This run uses the IHP SG13G2 PDK with a modified .lib file. The gates' delay, capacitance and power values were changed, so the results differ from those of the original IHP SG13G2. The other PDK files (.lef, .gds, wire RC) are unchanged.

[src/rtl/alu_req_initiator_pkg.sv]
// Shared types for the ALU request initiator and the asynchronous ALU.
package alu_req_initiator_pkg;

   localparam int unsigned ALU_XLEN = 32;

   // ALU operator encoding, shared with the ALU itself
   typedef enum logic [3:0] {
      ADD = 4'd0,
      SUB = 4'd1,
      SRA = 4'd2,
      SRL = 4'd3,
      SLL = 4'd4,
      XOR = 4'd5,
      OR  = 4'd6,
      AND = 4'd7,
      LT  = 4'd8,
      LTU = 4'd9,
      GE  = 4'd10,
      GEU = 4'd11,
      EQ  = 4'd12,
      NE  = 4'd13
   } alu_op;

   // Initiator handshake states
   typedef enum logic [2:0] {
      IDLE   = 3'd0,
      SETUP  = 3'd1,
      REQ_HI = 3'd2,
      REQ_LO = 3'd3,
      RESP   = 3'd4
   } init_state_e;

   // Bundled-data payload presented to the ALU
   typedef struct packed {
      alu_op               op;
      logic [ALU_XLEN-1:0] a;
      logic [ALU_XLEN-1:0] b;
   } alu_cmd_t;

endpackage

[src/rtl/alu_req_initiator_sync_ff.sv]
// N-stage single-bit synchroniser with synchronous active-high reset.
module alu_req_initiator_sync_ff #(
   parameter int unsigned N = 2
) (
   input  logic clk_i,
   input  logic rst_i,
   input  logic d_i,
   output logic q_o
);

   logic [N-1:0] r_sync;

   // Shift the asynchronous input through N flops
   always_ff @(posedge clk_i) begin
      if (rst_i) begin
         r_sync <= '0;
      end else begin
         r_sync <= {r_sync[N-2:0], d_i};
      end
   end

   assign q_o = r_sync[N-1];

endmodule

[src/rtl/alu_req_initiator.sv]
// Synchronous initiator for the asynchronous ALU's four-phase req/ack port.
module alu_req_initiator
   import alu_req_initiator_pkg::*;
#(
   parameter int unsigned SYNC_STAGES    = 2,
   parameter int unsigned TIMEOUT_CYCLES = 64
) (
   input  logic                clk_i,
   input  logic                rst_i,
   input  logic                cmd_valid_i,
   output logic                cmd_ready_o,
   input  alu_op               cmd_op_i,
   input  logic [ALU_XLEN-1:0] cmd_a_i,
   input  logic [ALU_XLEN-1:0] cmd_b_i,
   output logic                alu_req_o,
   input  logic                alu_ack_i,
   output logic                alu_rst_no,
   output alu_op               alu_op_o,
   output logic [ALU_XLEN-1:0] alu_a_o,
   output logic [ALU_XLEN-1:0] alu_b_o,
   input  logic [ALU_XLEN-1:0] alu_result_i,
   output logic                res_valid_o,
   input  logic                res_ready_i,
   output logic [ALU_XLEN-1:0] res_data_o,
   output logic                res_err_o,
   output logic                busy_o
);

   localparam int unsigned WDOG_W = (TIMEOUT_CYCLES > 0) ? $clog2(TIMEOUT_CYCLES + 1) : 1;
   localparam logic [WDOG_W-1:0] WDOG_LAST = WDOG_W'(TIMEOUT_CYCLES - 1);
   localparam logic [WDOG_W-1:0] WDOG_MAX  = WDOG_W'(TIMEOUT_CYCLES);
   localparam bit                WDOG_EN   = (TIMEOUT_CYCLES > 0);

   init_state_e         r_state;
   init_state_e         w_next_state;
   alu_cmd_t            r_cmd;
   logic                r_req;
   logic                r_res_valid;
   logic [ALU_XLEN-1:0] r_res_data;
   logic                r_res_err;
   logic [WDOG_W-1:0]   r_wdog;
   logic                r_cmd_ready;
   logic                r_busy;

   logic                w_ack_s;
   logic                w_cmd_hs;
   logic                w_req_rise;
   logic                w_capture;
   logic                w_timeout;
   logic                w_valid_rise;
   logic                w_res_hs;

   // Only the synchronised ack is ever looked at
   alu_req_initiator_sync_ff #(
      .N (SYNC_STAGES)
   ) u_ack_sync (
      .clk_i (clk_i),
      .rst_i (rst_i),
      .d_i   (alu_ack_i),
      .q_o   (w_ack_s)
   );

   // State register
   always_ff @(posedge clk_i) begin
      if (rst_i) begin
         r_state <= IDLE;
      end else begin
         r_state <= w_next_state;
      end
   end

   // Next-state and per-transition strobes
   always_comb begin
      w_next_state = r_state;
      w_cmd_hs     = 1'b0;
      w_req_rise   = 1'b0;
      w_capture    = 1'b0;
      w_timeout    = 1'b0;
      w_valid_rise = 1'b0;
      w_res_hs     = 1'b0;
      unique case (r_state)
         IDLE: begin
            if (cmd_valid_i) begin
               w_cmd_hs     = 1'b1;
               w_next_state = SETUP;
            end
         end
         SETUP: begin
            // A late ack from an abandoned operation must drain before req rises
            if (!w_ack_s) begin
               w_req_rise   = 1'b1;
               w_next_state = REQ_HI;
            end
         end
         REQ_HI: begin
            if (w_ack_s) begin
               w_capture    = 1'b1;
               w_next_state = REQ_LO;
            end else if (WDOG_EN && (r_wdog == WDOG_LAST)) begin
               w_timeout    = 1'b1;
               w_next_state = REQ_LO;
            end
         end
         REQ_LO: begin
            if (!w_ack_s) begin
               w_valid_rise = 1'b1;
               w_next_state = RESP;
            end
         end
         RESP: begin
            if (res_ready_i) begin
               w_res_hs     = 1'b1;
               w_next_state = IDLE;
            end
         end
         default: begin
            w_next_state = IDLE;
         end
      endcase
   end

   // Datapath, handshake and watchdog registers
   always_ff @(posedge clk_i) begin
      if (rst_i) begin
         r_cmd       <= '{op: ADD, a: '0, b: '0};
         r_req       <= 1'b0;
         r_res_valid <= 1'b0;
         r_res_data  <= '0;
         r_res_err   <= 1'b0;
         r_wdog      <= '0;
         r_cmd_ready <= 1'b1;
         r_busy      <= 1'b0;
      end else begin
         r_cmd_ready <= (w_next_state == IDLE);
         r_busy      <= (w_next_state != IDLE);
         if (w_cmd_hs) begin
            r_cmd <= '{op: cmd_op_i, a: cmd_a_i, b: cmd_b_i};
         end
         if (w_req_rise) begin
            r_req <= 1'b1;
         end else if (w_capture || w_timeout) begin
            r_req <= 1'b0;
         end
         if (w_capture) begin
            r_res_data <= alu_result_i;
            r_res_err  <= 1'b0;
         end else if (w_timeout) begin
            r_res_data <= '0;
            r_res_err  <= 1'b1;
         end
         if (w_valid_rise) begin
            r_res_valid <= 1'b1;
         end else if (w_res_hs) begin
            r_res_valid <= 1'b0;
         end
         if (r_state == SETUP) begin
            r_wdog <= '0;
         end else if ((r_state == REQ_HI) && (r_wdog != WDOG_MAX)) begin
            r_wdog <= r_wdog + WDOG_W'(1);
         end
      end
   end

   assign cmd_ready_o = r_cmd_ready & ~rst_i;
   assign alu_rst_no  = ~rst_i;
   assign alu_req_o   = r_req;
   assign alu_op_o    = r_cmd.op;
   assign alu_a_o     = r_cmd.a;
   assign alu_b_o     = r_cmd.b;
   assign res_valid_o = r_res_valid;
   assign res_data_o  = r_res_data;
   assign res_err_o   = r_res_err;
   assign busy_o      = r_busy;

endmodule

[config.mk]
export PLATFORM = ihp-sg13g2
export DESIGN_NAME = alu_req_initiator
export DESIGN_NICKNAME = d
export VERILOG_FILES = /design/src/rtl/alu_req_initiator_pkg.sv /design/src/rtl/alu_req_initiator_sync_ff.sv /design/src/rtl/alu_req_initiator.sv
export SDC_FILE = /design/constraint.sdc
export NUM_CORES = 1
export LEC_CHECK = 0
export ABC_AREA = 1
export BUFFER_PORTS_ARGS = -buffer_cell sg13g2_buf_2
export CAP_MARGIN = 0
export CORE_MARGIN = 24
export CORE_UTILIZATION = 45
export DETAILED_ROUTE_END_ITERATION = 8
export LIB_FILES = /design/modified/sg13g2_stdcell_typ_1p20V_25C.lib
export PLACE_DENSITY = 0.83
export SLEW_MARGIN = 20
export SYNTH_ARGS = -nofsm -noshare
export SYNTH_HDL_FRONTEND = slang
export SYNTH_SLANG_ARGS = --single-unit
[constraint.sdc]
create_clock -name clk_i -period 0.8 [get_ports clk_i]
set_input_delay 0.04 -clock clk_i [delete_from_list [all_inputs] [get_ports clk_i]]
set_output_delay 0.04 -clock clk_i [all_outputs]
set_load 0.1 [all_outputs]
[ihp-sg13g2_excerpts/config.mk]
# Some lines of ihp-sg13g2/config.mk
# The design's config.mk overrides what is set with ?=.
export DONT_USE_CELLS += \
sg13g2_lgcp_1 \
sg13g2_sighold \
sg13g2_slgcp_1 \
sg13g2_dfrbp_2
export IO_PLACER_V ?= Metal2
export IO_PLACER_H ?= Metal3
export CORE_MARGIN ?= 17.5
export PLACE_DENSITY ?= 0.65
export MIN_ROUTING_LAYER    ?= Metal2
export MAX_ROUTING_LAYER    ?= Metal5
[ihp-sg13g2_excerpts/tech.lef]
# Some lines of ihp-sg13g2/lef/sg13g2_tech.lef
LAYER Metal2
  TYPE ROUTING ;
  DIRECTION VERTICAL ;
  PITCH 0.48 ;
  WIDTH 0.20 ;
END Metal2
LAYER Metal3
  TYPE ROUTING ;
  DIRECTION HORIZONTAL ;
  PITCH 0.42 ;
  WIDTH 0.20 ;
END Metal3
LAYER Metal4
  TYPE ROUTING ;
  DIRECTION VERTICAL ;
  PITCH 0.48 ;
  WIDTH 0.20 ;
END Metal4
LAYER Metal5
  TYPE ROUTING ;
  DIRECTION HORIZONTAL ;
  PITCH 0.42 ;
  WIDTH 0.20 ;
END Metal5
# Some lines of ihp-sg13g2/lef/sg13g2_stdcell.lef
SITE CoreSite
  CLASS CORE ;
  SIZE 0.48 BY 3.78 ;
END CoreSite
[ihp-sg13g2_excerpts/setRC.tcl]
# Some lines of ihp-sg13g2/setRC.tcl
# kohm/um and pF/um, for estimates until the routed wires are extracted.
set_layer_rc -layer Metal2 -resistance 2.53519E-03 -capacitance 1.69121E-04
set_layer_rc -layer Metal3 -resistance 1.54329E-03 -capacitance 1.82832E-04
set_layer_rc -layer Metal4 -resistance 6.31424E-04 -capacitance 1.66454E-04
set_layer_rc -layer Metal5 -resistance 6.84051E-04 -capacitance 8.57431E-05
set_wire_rc -signal -resistance 2.07259E-03 -capacitance 1.73072E-04
set_wire_rc -clock -resistance 2.48603E-03 -capacitance 1.44812E-04
[ihp-sg13g2_excerpts/modified/cells.lib]
/* Modified .lib (not the original IHP SG13G2 values) */
/* Excerpt of the modified library that the flow read. It holds, for a selection of cell families,
   the type with the most total area after synthesis (run 1). It also covers part of the worst setup
   path after synthesis (run 1). Delay tables are given for some arcs of that path, cut to the rows
   and columns near its slews and loads. The other tables are samples, cut to their first index
   points. Everything else is left out. */
/* /design/modified/sg13g2_stdcell_typ_1p20V_25C.lib (modified) */
library (sg13g2_stdcell_typ_1p20V_25C) {
  delay_model : table_lookup;
  capacitive_load_unit (1,pf);
  leakage_power_unit : "1pW";
  time_unit : "1ns";
  voltage_unit : "1V";
  input_threshold_pct_fall : 50;
  input_threshold_pct_rise : 50;
  nom_voltage : 1.2;
  output_threshold_pct_fall : 50;
  output_threshold_pct_rise : 50;
  slew_lower_threshold_pct_fall : 20;
  slew_lower_threshold_pct_rise : 20;
  slew_upper_threshold_pct_fall : 80;
  slew_upper_threshold_pct_rise : 80;
  power_lut_template (POWER_7x7ds1) {
    variable_1 : input_transition_time;
    variable_2 : total_output_net_capacitance;
  }
  lu_table_template (TIMING_DELAY_7x7ds1) {
    variable_1 : input_net_transition;
    variable_2 : total_output_net_capacitance;
  }
  power_lut_template (passive_POWER_7x1ds1) {
    variable_1 : input_transition_time;
  }
  cell (sg13g2_a21oi_1) {
    area : 9.072;
    cell_leakage_power : 301.075;
    pin (Y) {
      direction : "output";
      function : "!((A1*A2)+B1)";
      timing () {
        related_pin : "A1";
        timing_sense : negative_unate;
        timing_type : combinational;
        cell_rise (TIMING_DELAY_7x7ds1) {
          index_1 ("0.0186, 0.0966, 0.174");
          index_2 ("0.001, 0.0234, 0.039");
          values ( \
            "0.0501939, 0.191212, 0.287548", \
            "0.0777331, 0.225943, 0.322732", \
            "0.0928082, 0.255144, 0.353164" \
          );
        }
      }
    }
    pin (A1) {
      direction : "input";
      capacitance : 0.00229058;
    }
    pin (A2) {
      direction : "input";
      capacitance : 0.00231761;
    }
    pin (B1) {
      direction : "input";
      capacitance : 0.0021875;
    }
  }
  cell (sg13g2_buf_8) {
    area : 23.5872;
    cell_leakage_power : 1814.85;
    pin (X) {
      direction : "output";
      function : "A";
      timing () {
        related_pin : "A";
        timing_sense : positive_unate;
        timing_type : combinational;
        cell_rise (TIMING_DELAY_7x7ds1) {
          index_1 ("0.0186, 0.0966, 0.174");
          index_2 ("0.001, 0.1872");
          values ( \
            "0.0424615, 0.0978204", \
            "0.0711957, 0.127448", \
            "0.0898898, 0.147635" \
          );
        }
      }
    }
    pin (A) {
      direction : "input";
      capacitance : 0.00616736;
    }
  }
  cell (sg13g2_dfrbpq_1) {
    area : 48.9888;
    cell_leakage_power : 1026.14;
    pin (Q) {
      direction : "output";
      function : "IQ";
      timing () {
        related_pin : "CLK";
        timing_sense : non_unate;
        timing_type : rising_edge;
        cell_rise (TIMING_DELAY_7x7ds1) {
          index_1 ("0.0186, 0.0966");
          index_2 ("0.001, 0.0234");
          values ( \
            "0.103166, 0.146227", \
            "0.127963, 0.171403" \
          );
        }
      }
    }
    pin (CLK) {
      direction : "input";
      capacitance : 0.0026035;
      internal_power () {
        rise_power (passive_POWER_7x1ds1) {
          index_1 ("0.0186, 0.0966");
          values ( \
            "0.0122619, 0.0118332" \
          );
        }
      }
    }
    pin (D) {
      direction : "input";
      capacitance : 0.00133444;
    }
    pin (RESET_B) {
      direction : "input";
      capacitance : 0.00478146;
    }
    ff (IQ,IQN) {
      clear : "RESET_B'";
      clocked_on : "CLK";
      next_state : "D";
    }
  }
  cell (sg13g2_inv_1) {
    area : 5.4432;
    cell_leakage_power : 76.2339;
    pin (Y) {
      direction : "output";
      function : "!(A)";
      timing () {
        related_pin : "A";
        timing_sense : negative_unate;
        timing_type : combinational;
        cell_rise (TIMING_DELAY_7x7ds1) {
          index_1 ("0.0186, 0.0966");
          index_2 ("0.001, 0.0234");
          values ( \
            "0.0150122, 0.0619747", \
            "0.0290784, 0.0929867" \
          );
        }
      }
      internal_power () {
        related_pin : "A";
        rise_power (POWER_7x7ds1) {
          index_1 ("0.0186, 0.0966");
          index_2 ("0.001, 0.0234");
          values ( \
            "0.00259641, 0.00333883", \
            "0.00259564, 0.00292555" \
          );
        }
      }
    }
    pin (A) {
      direction : "input";
      capacitance : 0.00235131;
    }
  }
  cell (sg13g2_nand2_1) {
    area : 7.2576;
    cell_leakage_power : 190.115;
    pin (Y) {
      direction : "output";
      function : "!(A*B)";
      timing () {
        related_pin : "A";
        timing_sense : negative_unate;
        timing_type : combinational;
        cell_rise (TIMING_DELAY_7x7ds1) {
          index_1 ("0.0186, 0.0966");
          index_2 ("0.001, 0.0234");
          values ( \
            "0.013858, 0.0529848", \
            "0.0266604, 0.0790029" \
          );
        }
      }
      internal_power () {
        related_pin : "B";
        rise_power (POWER_7x7ds1) {
          index_1 ("0.0186, 0.0966, 0.174");
          index_2 ("0.001, 0.0234");
          values ( \
            "0.00318413, 0.00342496", \
            "0.00293511, 0.00320275", \
            "0.00312502, 0.00310209" \
          );
        }
      }
    }
    pin (A) {
      direction : "input";
      capacitance : 0.00268391;
    }
    pin (B) {
      direction : "input";
      capacitance : 0.00276965;
    }
  }
  cell (sg13g2_nor2b_1) {
    area : 9.072;
    cell_leakage_power : 274.844;
    pin (Y) {
      direction : "output";
      function : "!(A+!B_N)";
      timing () {
        related_pin : "B_N";
        timing_sense : positive_unate;
        timing_type : combinational;
        cell_rise (TIMING_DELAY_7x7ds1) {
          index_1 ("0.0186, 0.0966");
          index_2 ("0.0648, 0.108, 0.18");
          values ( \
            "0.357503, 0.558847, 0.893738", \
            "0.385215, 0.586536, 0.922161" \
          );
        }
      }
    }
    pin (A) {
      direction : "input";
      capacitance : 0.00245572;
    }
    pin (B_N) {
      direction : "input";
      capacitance : 0.00190338;
    }
  }
  cell (sg13g2_o21ai_1) {
    area : 9.072;
    cell_leakage_power : 202.624;
    pin (Y) {
      direction : "output";
      function : "!((A1+A2)*B1)";
      timing () {
        related_pin : "A1";
        timing_sense : negative_unate;
        timing_type : combinational;
        cell_rise (TIMING_DELAY_7x7ds1) {
          index_1 ("0.0186, 0.0966");
          index_2 ("0.001, 0.0234, 0.039");
          values ( \
            "0.0487943, 0.163248, 0.241618", \
            "0.0696043, 0.186903, 0.265481" \
          );
        }
      }
    }
    pin (A1) {
      direction : "input";
      capacitance : 0.00262981;
    }
    pin (A2) {
      direction : "input";
      capacitance : 0.00260567;
    }
    pin (B1) {
      direction : "input";
      capacitance : 0.00250351;
    }
  }
  cell (sg13g2_tiehi) {
    area : 7.2576;
    cell_leakage_power : 72.002;
    pin (L_HI) {
      direction : "output";
      function : "1";
    }
  }
  cell (sg13g2_xnor2_1) {
    area : 14.5152;
    cell_leakage_power : 446.016;
    pin (Y) {
      direction : "output";
      function : "!(A^B)";
      timing () {
        related_pin : "A";
        timing_sense : non_unate;
        timing_type : combinational;
        cell_rise (TIMING_DELAY_7x7ds1) {
          index_1 ("0.0186, 0.0966, 0.174");
          index_2 ("0.001, 0.0234");
          values ( \
            "0.0451488, 0.154724", \
            "0.0680084, 0.181424", \
            "0.0822092, 0.204485" \
          );
        }
      }
    }
    pin (A) {
      direction : "input";
      capacitance : 0.00393525;
    }
    pin (B) {
      direction : "input";
      capacitance : 0.00356182;
    }
  }
}
Results with the modified .lib:
**Word-level counts from Yosys, hierarchy flattened**

Index checks and enable logic that the tools add are counted.
Widths: inputs -> output; s select.

- Input bits: 105
- Bits in writable memories: 0
- Output and inout port bits: 106
- Memory bits (read-only): 0
- Register bits after elaboration: 117
- Latch bits: 0
- Memories: 0
- Logic and storage cells: 56

- Shifts and indexed selects: 0
- $mul: 0
- Eq/ne operators: 6
- Muxes and demuxes: 25
- Reduce and logical (&&, ||, !) cells: 10
- $lt $le $gt $ge: 0
- Divide/modulo/power cells: 0
- $add $sub $neg: 1
- Bitwise operators: 2

Operators by type and width:

| cell | number |
|---|---|
| $mux 32 | 2 |
| $mux 3 | 6 |
| $mux 1 | 16 |
| $pmux 3 s5 | 1 |
| $add 7x1->7 const B | 1 |
| $eq 7x6->1 const B | 1 |
| $ne 7x7->1 const B | 1 |
| $eq 3x2->1 const B | 2 |
| $logic_not 3->1 | 2 |
| $reduce_bool 2->1 | 3 |
| $reduce_or 2->1 | 2 |
| $eq 3x1->1 const B | 1 |
| $eq 3x3->1 const B | 1 |
| $reduce_bool 3->1 | 1 |
| $and 1x1->1 | 1 |
| $logic_and 1x1->1 | 1 |
| $logic_or 1x1->1 | 1 |
| $not 1->1 | 1 |

**Longest topological paths before layout**

Gate-level depths: netlist (run 1).

- Word-level depth: 7
- Gate-level depth with buffers: 12
- Gate-level depth less buffers: 9

**Hierarchy**

Synthesis (run 1) repeated with hierarchy kept, for this count alone.

- Cells, all modules: 624
- Area total of the unflattened synthesis: 10004.6 um^2

Modules (own cells, without submodules):

| module | area an instance (um^2) | cells an instance | instances | sequential area each (um^2) |
|---|---|---|---|---|
| alu_req_initiator | 9863.1 | 617 | 1 | 5633.7 |
| alu_req_initiator_sync_ff | 141.5 | 7 | 1 | 98.0 |

**Worst setup path after synthesis (run 1)**

No wires, ideal clock.

- Kind: reg2out
- Start point: register r_cmd_ready
- End point: output port cmd_ready_o
- Required time: 760 ps
- Path slack: 141 ps
- Data arrival time: 619 ps
- Buffers on the path: 0
- Cell stages (with the launch flop): 2
- Cell sequence: dfrbpq_1 -> nor2b_1

- Cells in the longest elaborated chain, start to end: 1

Ends and longest elaborated chain:

| what | RTL line | RTL |
|---|---|---|
| start: declaration | alu_req_initiator.sv:42 | `logic r_cmd_ready;` |
| start signal: assignment | alu_req_initiator.sv:134 | `r_cmd_ready <= (w_next_state == IDLE);` |
| $and 1x1->1 | alu_req_initiator.sv:164 | `assign cmd_ready_o = r_cmd_ready & ~rst_i;` |
| end: declaration | alu_req_initiator.sv:11 | `output logic cmd_ready_o,` |

Every way passes these cells.

**Worst setup path in the final report (run 1)**

- Start point: register r_state[0]
- End point: register r_cmd (netlist bit alu_a_o[14])

- Cells in the longest elaborated chain, start to end: 2

Ends and longest elaborated chain:

| what | RTL line | RTL |
|---|---|---|
| start: declaration | alu_req_initiator.sv:34 | `init_state_e r_state;` |
| start signal: assignment | alu_req_initiator.sv:68 | `r_state <= w_next_state;` |
| $logic_not 3->1 | alu_req_initiator.sv:81 | `unique case (r_state)` |
| $mux 1 | alu_req_initiator.sv:81 |  |
| end signal: assignment | alu_req_initiator.sv:125 | `r_cmd <= '{op: ADD, a: '0, b: '0};` |
| end signal: assignment | alu_req_initiator.sv:137 | `r_cmd <= '{op: cmd_op_i, a: cmd_a_i, b: cmd_b_i};` |
| end: declaration | alu_req_initiator.sv:36 | `alu_cmd_t r_cmd;` |

Every way passes these cells.
A chain may end at the register's enable or synchronous reset.

**Cells and area after synthesis (run 1), for the excerpt's cell types**

Instances and area:

| cell | number | area of all instances (um^2) |
|---|---|---|
| dfrbpq_1 | 117 | 5731.7 |
| nand2_1 | 129 | 936.2 |
| inv_1 | 121 | 658.6 |
| o21ai_1 | 72 | 653.2 |
| a21oi_1 | 65 | 589.7 |
| buf_8 | 13 | 306.6 |
| nor2b_1 | 6 | 54.4 |
| xnor2_1 | 1 | 14.5 |
| tiehi | 1 | 7.3 |
| types not in the excerpt (16) | 98 | 1048.7 |
| total | 623 | 10001.0 |

**Slew, load and delay along the worst setup path after synthesis (run 1)**

No wires, ideal clock.

- Kind: reg2out
- Clock arrival at the launching flip-flop: 0.0000 ns

Arcs:

| cell | arc | edge in and out | input transition (ns) | load (pF) | cell delay (ns) |
|---|---|---|---|---|---|
| dfrbpq_1 | CLK -> Q | rise -> rise | 0.0000 | 0.0019 | 0.0990 |
| nor2b_1 | B_N -> Y | rise -> rise | 0.0137 | 0.1000 | 0.5198 |

- Data arrival time: 0.6188 ns
- Required time: 0.7600 ns
- Path slack: 0.1412 ns

Results with the modified .lib:
==> results of run 1 <==
[power by group]
| part | total, W | switching (W) | internal (W) |
|---|---|---|---|
| Sequential | 0.00949 | 0.000136 | 0.00935 |
| Combinational | 0.00322 | 0.00197 | 0.00126 |
| Clock | 0.0118 | 0.00208 | 0.00970 |
[layer usage]
metal,GRT usage,part of all wire,vias to the layer above
Metal1,-,-,2938
Metal2,0.286,0.55,2741
Metal3,0.144,0.39,272
Metal4,0.00534,0.057,14
Metal5,0,0.0013,-
[cells in the final DEF, fill, tap and decap left out, types with 2 or more instances in the layout]
cell / n
buf_4: 12
inv_4: 2
nor2b_1: 6
dlygate4sd3_1: 103
inv_1: 121
nor2_1: 3
buf_8: 34
inv_2: 3
buf_1: 59
tiehi: 117
a21oi_2: 9
nand2_1: 129
o21ai_1: 72
buf_2: 222
dfrbpq_1: 116
nor3_1: 2
a21oi_1: 60
nand2b_1: 3
nand3_1: 46
buf_16: 16
[metrics by stage]
stage	TNS [ps]	power, W
2_1_floorplan	0	0.0115
4_1_cts	0	0.0243
5_1_grt	-0.951	0.0251
6_report	0	0.0245
3_3_place_gp	0	0.0121
3_5_place_dp	0	0.0122
[registers in the layout, summed over array words and instances, names as in the netlist]
name / cells
r_state: 3
res_err_o: 1
u_ack_sync.r_sync: 2
alu_op_o: 4
alu_a_o: 32
alu_b_o: 32
res_valid_o: 1
r_cmd_ready: 1
r_wdog: 7
busy_o: 1
res_data_o: 32
alu_req_o: 1
[layout make-up]
cell class / count / area [um^2]
sequential: 117 / 5730
fill: 818 / 5370
timing repair buffer: 386 / 4160
multi-input combinational: 336 / 2880
clock buffer: 60 / 1660
tie: 117 / 849
inverter: 127 / 720
[timing repair]
item,CTS,global route
hold buffers,103,0
setup buffers,0,3
hold endpoints to repair,104,0
resized for setup,0,20
endpoints found under the setup margin,0,56
[worst max-delay path, cell delays in order (launching register included)]
cell,delay [ps]
dfrbpq_2,140
nor2_2,40
nand2_1,20
buf_2,80
buf_2,90
buf_1,110
o21ai_1,70
a21oi_1,90
[final timing paths]
kind	startpoint	slack, ps	end	cells after the start
max	r_state[0]	60	alu_a_o[14]	7
min	cmd_valid_i	110	alu_a_o[6]	5
max reg2reg	r_state[0]	60	alu_a_o[14]	7
min reg2reg	u_ack_sync.r_sync[0]	180	u_ack_sync.r_sync[1]	1
[cell families (layout without fill, tap and decap cells)]
family / Yosys count / count (layout) / synth area share
buffers and inverters: 169 / 573 / 0.142
other: 1 / 117 / 0.000726
AND/OR/NAND/NOR: 194 / 194 / 0.153
AO/OA/AOI/OAI: 141 / 141 / 0.130
XOR/XNOR: 1 / 1 / 0.00145
flip-flops: 117 / 117 / 0.573
==> results.md, run 1 <==
* Status: complete, but fails checks
* Failing checks: max-fanout violations
* Via/cell ratio at 5.22
* Crit. End Element: flop
* Synth cell types at 25
* Max Fclk at 1360 MHz
* Finished Core Util at 0.749
* Post-Synthesis Cell Area at 10000 um^2
* Worst slew pin tran at 178 ps
* Most common cell in the netlist: nand2_1
* Finished Cell Area at 16000 um^2
* Vias at 5965
* DP HPWL at 18700 um
* Input/output buffers at 210
* P per Cell Area at 1530 nW/um^2
* Final #Nets at 1239
* Num rows at 38
* Area of placed instances at 12600 um^2
* Max-fanout violation count at 1
* Die Wd at 197 um
* DR DRC count at 0
* First-pass GRT wire length at 45100 um
* Final Setup Violations at 0
* Crit path max fanout at 8
* Crit path kind: flop to flop
* Startpoint types: flop
* Number of global-route vias before repair at 5859
* Worst-Skew Late Latency at 240 ps
* Yosys warning total at 1
* Core footprint at 21400 um^2
* Post-synth top area share at 0.573
* Placed Cells at 977
* Pre-CTS WS at 69.9 ps
* Clk root buf: buf_8
* TritonCTS clock tree: built
* H-tree levels at 5
* Crit path DAT at 880 ps
* Clock Skew at 7.38 ps
* CTS sink cnt at 117
* Fin. max-slew vios at 0
* Fraction of layout cells with a size suffix above 1 at 0.265
* #FFs+latches synth at 117
* N_taps at 0
* Top post-synthesis cells by area: dfrbpq_1 57%, nand2_1 9.4%, inv_1 6.6%
* DR WL Metal3 at 12000 um
* Worst-path clk slew at 20 ps
* Layout Cells excl Fill at 1143
* Worst VDD drop at 21.3 mV
* Starting Density at 0.468
* Metal4 wire len at 1740 um
* Sequential area share after synthesis at 0.573
* Period utilization at 0.922
* Diode count at 0
* GRT Util Overall at 0.105
* Min-delay worst type: input port to flop
* Ys flop type: dfrbpq_1
* Wire length per cell at 26.9 um
* Final Wtd Congestion at 0.582
* Req. time, crit path at 940 ps
* Max_slew headroom at 0.929
* Area grow syn2layout at 60.0%
* GRT overflow at 0
* Pleak at 891 nW
* Synthesized area per cell at 16.1 um^2
* Max-cap viol count at 0
* DRT Wirelength at 30700 um
* Full die area at 38800 um^2
* Length of the first detailed-routing pass in iterations at 5
* Post-synth top cells: 129 x nand2_1, 121 x inv_1, 117 x dfrbpq_1
* DR iter-0 viols at 558
* WL Metal2 at 17000 um
* Num ports at 211
* Min Hold Slack at 113 ps
* Die height at 197 um
* Yosys top cell by area: dfrbpq_1
* Worst-case clock buffer depth at 3
* Cells after Synth at 623
* TritonCTS Buffers at 49
* Initial antenna violation count at 0
* Setup ws final at 62.6 ps
* Hold Vio Cnt, Final at 0
* Final min period at 737 ps
* Routed Antenna Nets at 0
* Largest net degree at the start of global routing at 17
(Power assumes the default switching activity.)
==> run 2: changes to the inputs <==
- CORE_UTILIZATION: 45 -> 40
- PLACE_DENSITY: 0.83 -> 0.76
Results with the modified .lib:
==> results.md, run 2 (synthesis gave the netlist of run 1 again) <==
* Final Wtd Congestion at 0.587 (+0.77%)
* Pleak at 1120 nW (+25%)
* Num rows at 41 (+7.9%)
* Via/cell ratio at 4.85 (-7.1%)
* Routed Antenna Nets at 0 (unchanged)
* Metal4 wire len at 583 um (-67%)
* Final #Nets at 1233 (-0.48%)
* DR WL Metal3 at 11200 um (-6.7%)
* Starting Density at 0.409 (-0.0593)
* Failing checks: max-fanout violations
* H-tree levels at 5 (unchanged)
* DP HPWL at 18600 um (-0.53%)
* WL Metal2 at 15400 um (-9.3%)
* Vias at 5513 (-7.6%)
* Num ports at 211 (unchanged)
* Clock Skew at 9.57 ps (+2.19 ps)
* Startpoint types: flop
* P per Cell Area at 1520 nW/um^2 (-0.47%)
* CTS sink cnt at 117 (unchanged)
* Most common cell after layout, fill and taps aside: buf_2
* Clk root buf: buf_8
* DR DRC count at 0 (unchanged)
* N_taps at 0 (unchanged)
* Largest net degree at the start of global routing at 17 (unchanged)
* Crit path DAT at 900 ps (+20 ps)
* Area of placed instances at 12500 um^2 (-0.36%)
* Max-cap viol count at 0 (unchanged)
* Status: complete, but fails checks
* TritonCTS Buffers at 49 (unchanged)
* Die Wd at 206 um (+4.6%)
* Input/output buffers at 210 (unchanged)
* GRT overflow at 0 (unchanged)
* Crit path max fanout at 6 (-2)
* Max Fclk at 1360 MHz (about the same)
* Min Hold Slack at 126 ps (+12.5 ps)
* DRT Wirelength at 27100 um (-12%)
* Hold Vio Cnt, Final at 0 (unchanged)
* Worst-path clk slew at 20 ps (about the same)
* Setup tns final at 0 ps (unchanged)
* Diode count at 0 (unchanged)
* Number of global-route vias before repair at 5665 (-3.3%)
* Worst-Skew Late Latency at 240 ps (about the same)
* Worst-case clock buffer depth at 3 (unchanged)
* Max-fanout violation count at 1 (unchanged)
* Length of the first detailed-routing pass in iterations at 4 (-1)
* Min-delay worst type: input port to flop
* Core footprint at 24500 um^2 (+15%)
* First-pass GRT wire length at 40300 um (-11%)
* Period utilization at 0.922 (about the same)
* Fraction of layout cells with a size suffix above 1 at 0.264 (-0.00124)
* DR iter-0 viols at 276 (-51%)
* Area grow syn2layout at 59.5%
* Most frequent cells in the layout: 223 x buf_2, 128 x nand2_1, 121 x inv_1, 117 x tiehi, 116 x dfrbpq_1
* Crit path kind: flop to flop
* Full die area at 42500 um^2 (+9.4%)
* Req. time, crit path at 960 ps (+20 ps)
* Wire length per cell at 23.9 um (-11%)
* Finished Cell Area at 16000 um^2 (-0.33%)
* Fin. max-slew vios at 0 (unchanged)
* Worst slew pin tran at 177 ps (-1.23 ps)
* Final Setup Violations at 0 (unchanged)
* Max_slew headroom at 0.929 (about the same)
* TritonCTS clock tree: built
* Worst VDD drop at 22.1 mV (+3.8%)
* Die height at 206 um (+4.6%)
* RSZ-0062 raised after global routing: no
* Initial antenna violation count at 0 (unchanged)
* Final min period at 738 ps (+0.261 ps)
* Crit. End Element: flop
* GRT Util Overall at 0.0853 (-0.0193)
run 2: cell type report:
type | instances | area, um^2
tie cells | 117 | 849
flip-flops and latches | 117 | 5730
inverters | 127 | 720
multi-input cells | 336 | 2850
fillers | 1129 | 8520
clock buffers | 60 | 1660
repair buffers | 380 | 4140
run 2: timing repair:
item                                   CTS  global route
gates resized for setup                  0             7
setup endpoints to repair                0            45
endpoints found under the hold margin  104             0
setup buffers                            0             6
hold buffers                           103             0
run 2: path summary, 6_finish.rpt:
| check | from | endpoint | slack, ps | depth (start not counted) |
|---|---|---|---|---|
| worst max-delay path | r_state[0] | res_data_o[6] | 60 | 11 |
| worst min register to register | u_ack_sync.r_sync[0] | u_ack_sync.r_sync[1] | 170 | 1 |
| worst max register to register | r_state[0] | res_data_o[6] | 60 | 11 |
| worst min-delay path | cmd_valid_i | alu_b_o[24] | 130 | 5 |
run 2: per-stage QoR:
step / cells / total power [W] / utilization / setup WS, ps
2_1_floorplan: 739 / 0.0115 / - / 141
3_5_place_dp: 968 / 0.0121 / 0.512 / 41.6
6_report: 1137 / 0.0243 / 0.652 / 62.3
3_3_place_gp: 968 / 0.0121 / 0.512 / 58.7
4_1_cts: 1131 / 0.0243 / 0.648 / 4.98
5_1_grt: 1137 / 0.0249 / 0.652 / 7.56
run 2: critical path, stage by stage, from the launching register on:
cell	delay (ps)
dfrbpq_2	130
buf_1	60
inv_4	10
nand3_1	60
nor2b_2	50
nand3_1	90
buf_8	80
buf_2	70
nand3_1	30
nand2_1	40
nand2_1	20
inv_1	20
run 2: where the power goes:
part | internal (W) | total (W) | switching, W
clock | 0.00970 | 0.0117 | 0.00198
sequential | 0.00935 | 0.00948 | 0.000124
combinational | 0.00123 | 0.00314 | 0.00191
run 2: routing by layer:
metal   part of all wire  up-vias  track usage
Metal1                 -     2939            -
Metal2              0.57     2476        0.220
Metal3              0.41       98        0.128
Metal4             0.021        0      0.00292
Metal5                 0        -            0
==> run 3: changes to the inputs <==
- CORE_UTILIZATION: 40 -> 46
- PLACE_DENSITY: 0.76 -> 0.85
Results with the modified .lib:
==> results.md, run 3 (synthesis gave the netlist of run 1 again) <==
* DR WL Metal3 at 12900 um (+15%)
* DP HPWL at 19100 um (+2.7%)
* DR iter-0 viols at 453 (+64%)
* Worst-case clock buffer depth at 3 (unchanged)
* Most repeated library cell on the critical path: buf_2
* Clock Skew at 5.08 ps (-4.49 ps)
* Critical path, cell by cell: dlygate4sd3_1, buf_2, inv_4, buf_1, buf_2
* R2r setup slk at 60 ps (about the same)
* Layout Cells excl Fill at 1144 (+0.62%)
* Most common cell after layout, fill and taps aside: buf_2
* Max Fclk at 1340 MHz (-1.4%)
* Die Wd at 195 um (-5.2%)
* Hold Vio Cnt, Final at 0 (unchanged)
* Wire length per cell at 28.0 um (+17%)
* Hold Path Cell Cnt at 5 (unchanged)
* Max_slew headroom at 0.929 (about the same)
* Routed Antenna Nets at 0 (unchanged)
* Diode count at 0 (unchanged)
* Full die area at 38200 um^2 (-10%)
* Via/cell ratio at 5.33 (+9.8%)
* Max-cap viol count at 0 (unchanged)
* Placed Cells at 978 (+1.0%)
* Initial antenna violation count at 0 (unchanged)
* Failing checks: max-fanout violations
* Hold Crit Start: cmd_valid_i
* Startpoint types: input port
* DR DRC count at 0 (unchanged)
* Max-fanout violation count at 1 (unchanged)
* Worst slew pin tran at 178 ps (+0.463 ps)
* Fraction of layout cells with a size suffix above 1 at 0.260 (-0.00424)
* Min-delay worst type: input port to flop
* N_taps at 0 (unchanged)
* Input/output buffers at 210 (unchanged)
* Die height at 195 um (-5.2%)
* Final Wtd Congestion at 0.589 (+0.44%)
* WL Metal2 at 16500 um (+7.0%)
* Crit. End Element: output pin
* CTS sink cnt at 117 (unchanged)
* Worst-Skew Late Latency at 230 ps (about the same)
* Cells on worst reg2reg path at 6 (-5)
* DRT Wirelength at 32100 um (+18%)
* Fin. max-slew vios at 0 (unchanged)
* Pleak at 877 nW (-22%)
* GRT overflow at 0 (unchanged)
* Vias at 6093 (+11%)
* Status: complete, but fails checks
* R2R Path End: alu_a_o[27]
* Metal4 wire len at 2740 um (+370%)
* Final min period at 748 ps (+10.6 ps)
* GRT Util Overall at 0.110 (+0.0246)
* Num rows at 38 (-7.3%)
* Final Setup Violations at 0 (unchanged)
* Core footprint at 21200 um^2 (-14%)
* Period utilization at 0.935 (+0.0132)
* Worst r2r src: r_state[0]
* Crit path max fanout at 7 (+1)
* Final #Nets at 1240 (+0.57%)
* TritonCTS clock tree: built
* Number of global-route vias before repair at 5933 (+4.7%)
* Fill cell count at 806 (-29%)
* RSZ-0062 raised after global routing: no
* Largest net degree at the start of global routing at 17 (unchanged)
* H-tree levels at 5 (unchanged)
* Most frequent cells in the layout: 221 x buf_2, 128 x nand2_1, 121 x inv_1, 117 x dfrbpq_1, 117 x tiehi
* Hold Path Sink: alu_a_o[28]
* Starting Density at 0.472 (+0.0639)
* Worst-path clk slew at 20 ps (about the same)
* Clk root buf: buf_8
* Req. time, crit path at 760 ps (-200 ps)
* Num ports at 211 (unchanged)
* TritonCTS Buffers at 49 (unchanged)
* Setup tns final at 0 ps (unchanged)
* Slowest stage cell, crit path: dlygate4sd3_1
* First-pass GRT wire length at 46700 um (+16%)
* Crit path kind: input port to output pin
* Area grow syn2layout at 59.8%
* P per Cell Area at 1540 nW/um^2 (+0.95%)
* Worst VDD drop at 13.5 mV (-39%)
* Max incr delay on CP at 270 ps (+140 ps)
* Crit path DAT at 710 ps (-190 ps)
* Length of the first detailed-routing pass in iterations at 5 (+1)
[run 3: metrics by stage]
stage	cell area, um^2	setup slack, ps	total power [W]	hold slack [ps]	utilization
floorplan	10800	141	0.0115	106	-
global placement	12600	68.4	0.0121	152	0.594
detailed placement	12600	5.88	0.0122	155	0.594
CTS	15900	43.4	0.0244	150	0.753
global route	16000	7.91	0.0251	155	0.755
finish	16000	51.8	0.0246	148	0.755
[run 3: area by class of cell]
type                    instances  area (um^2)  area share
multi-input cells             336         2850       0.178
tie cells                     117          849      0.0531
flip-flops and latches        117         5730       0.359
inverters                     127          720      0.0451
clock buffers                  60         1660       0.104
repair buffers                387         4170       0.261
[run 3: power by group]
| part | total, W | internal [W] | switching [W] |
|---|---|---|---|
| sequential | 0.00949 | 0.00935 | 0.000137 |
| combinational | 0.00324 | 0.00124 | 0.00200 |
| clock | 0.0119 | 0.00971 | 0.00215 |
[run 3: worst max-delay path: cells and delay by family]
family / cells / cell delay [ps]
buffers and inverters: 5 / 660
[run 3: metal layers]
layer   GRT usage  part of all wire
Metal4     0.0175             0.085
Metal3      0.154              0.40
Metal2      0.286              0.51
Metal5          0           0.00022
[run 3: worst max-delay path by stage]
stage / from / end / slack, ps / cells after the start
after floorplan: r_cmd_ready / cmd_ready_o / 140 / 1
after global placement: r_state[0] / alu_a_o[17] / 70 / 6
after detailed placement: r_state[0] / alu_a_o[15] / 6 / 6
after CTS: rst_i / alu_rst_no / 40 / 5
after global routing: rst_i / alu_rst_no / 8 / 5
final: rst_i / alu_rst_no / 50 / 5
[run 3: what timing repair did]
| item | CTS | global route |
|---|---|---|
| endpoints found under the setup margin | 2 | 16 |
| setup buffers | 0 | 2 |
| hold endpoints to repair | 106 | 0 |
| resized for setup | 1 | 7 |
| pin swaps | 0 | 3 |
| hold buffers | 104 | 0 |
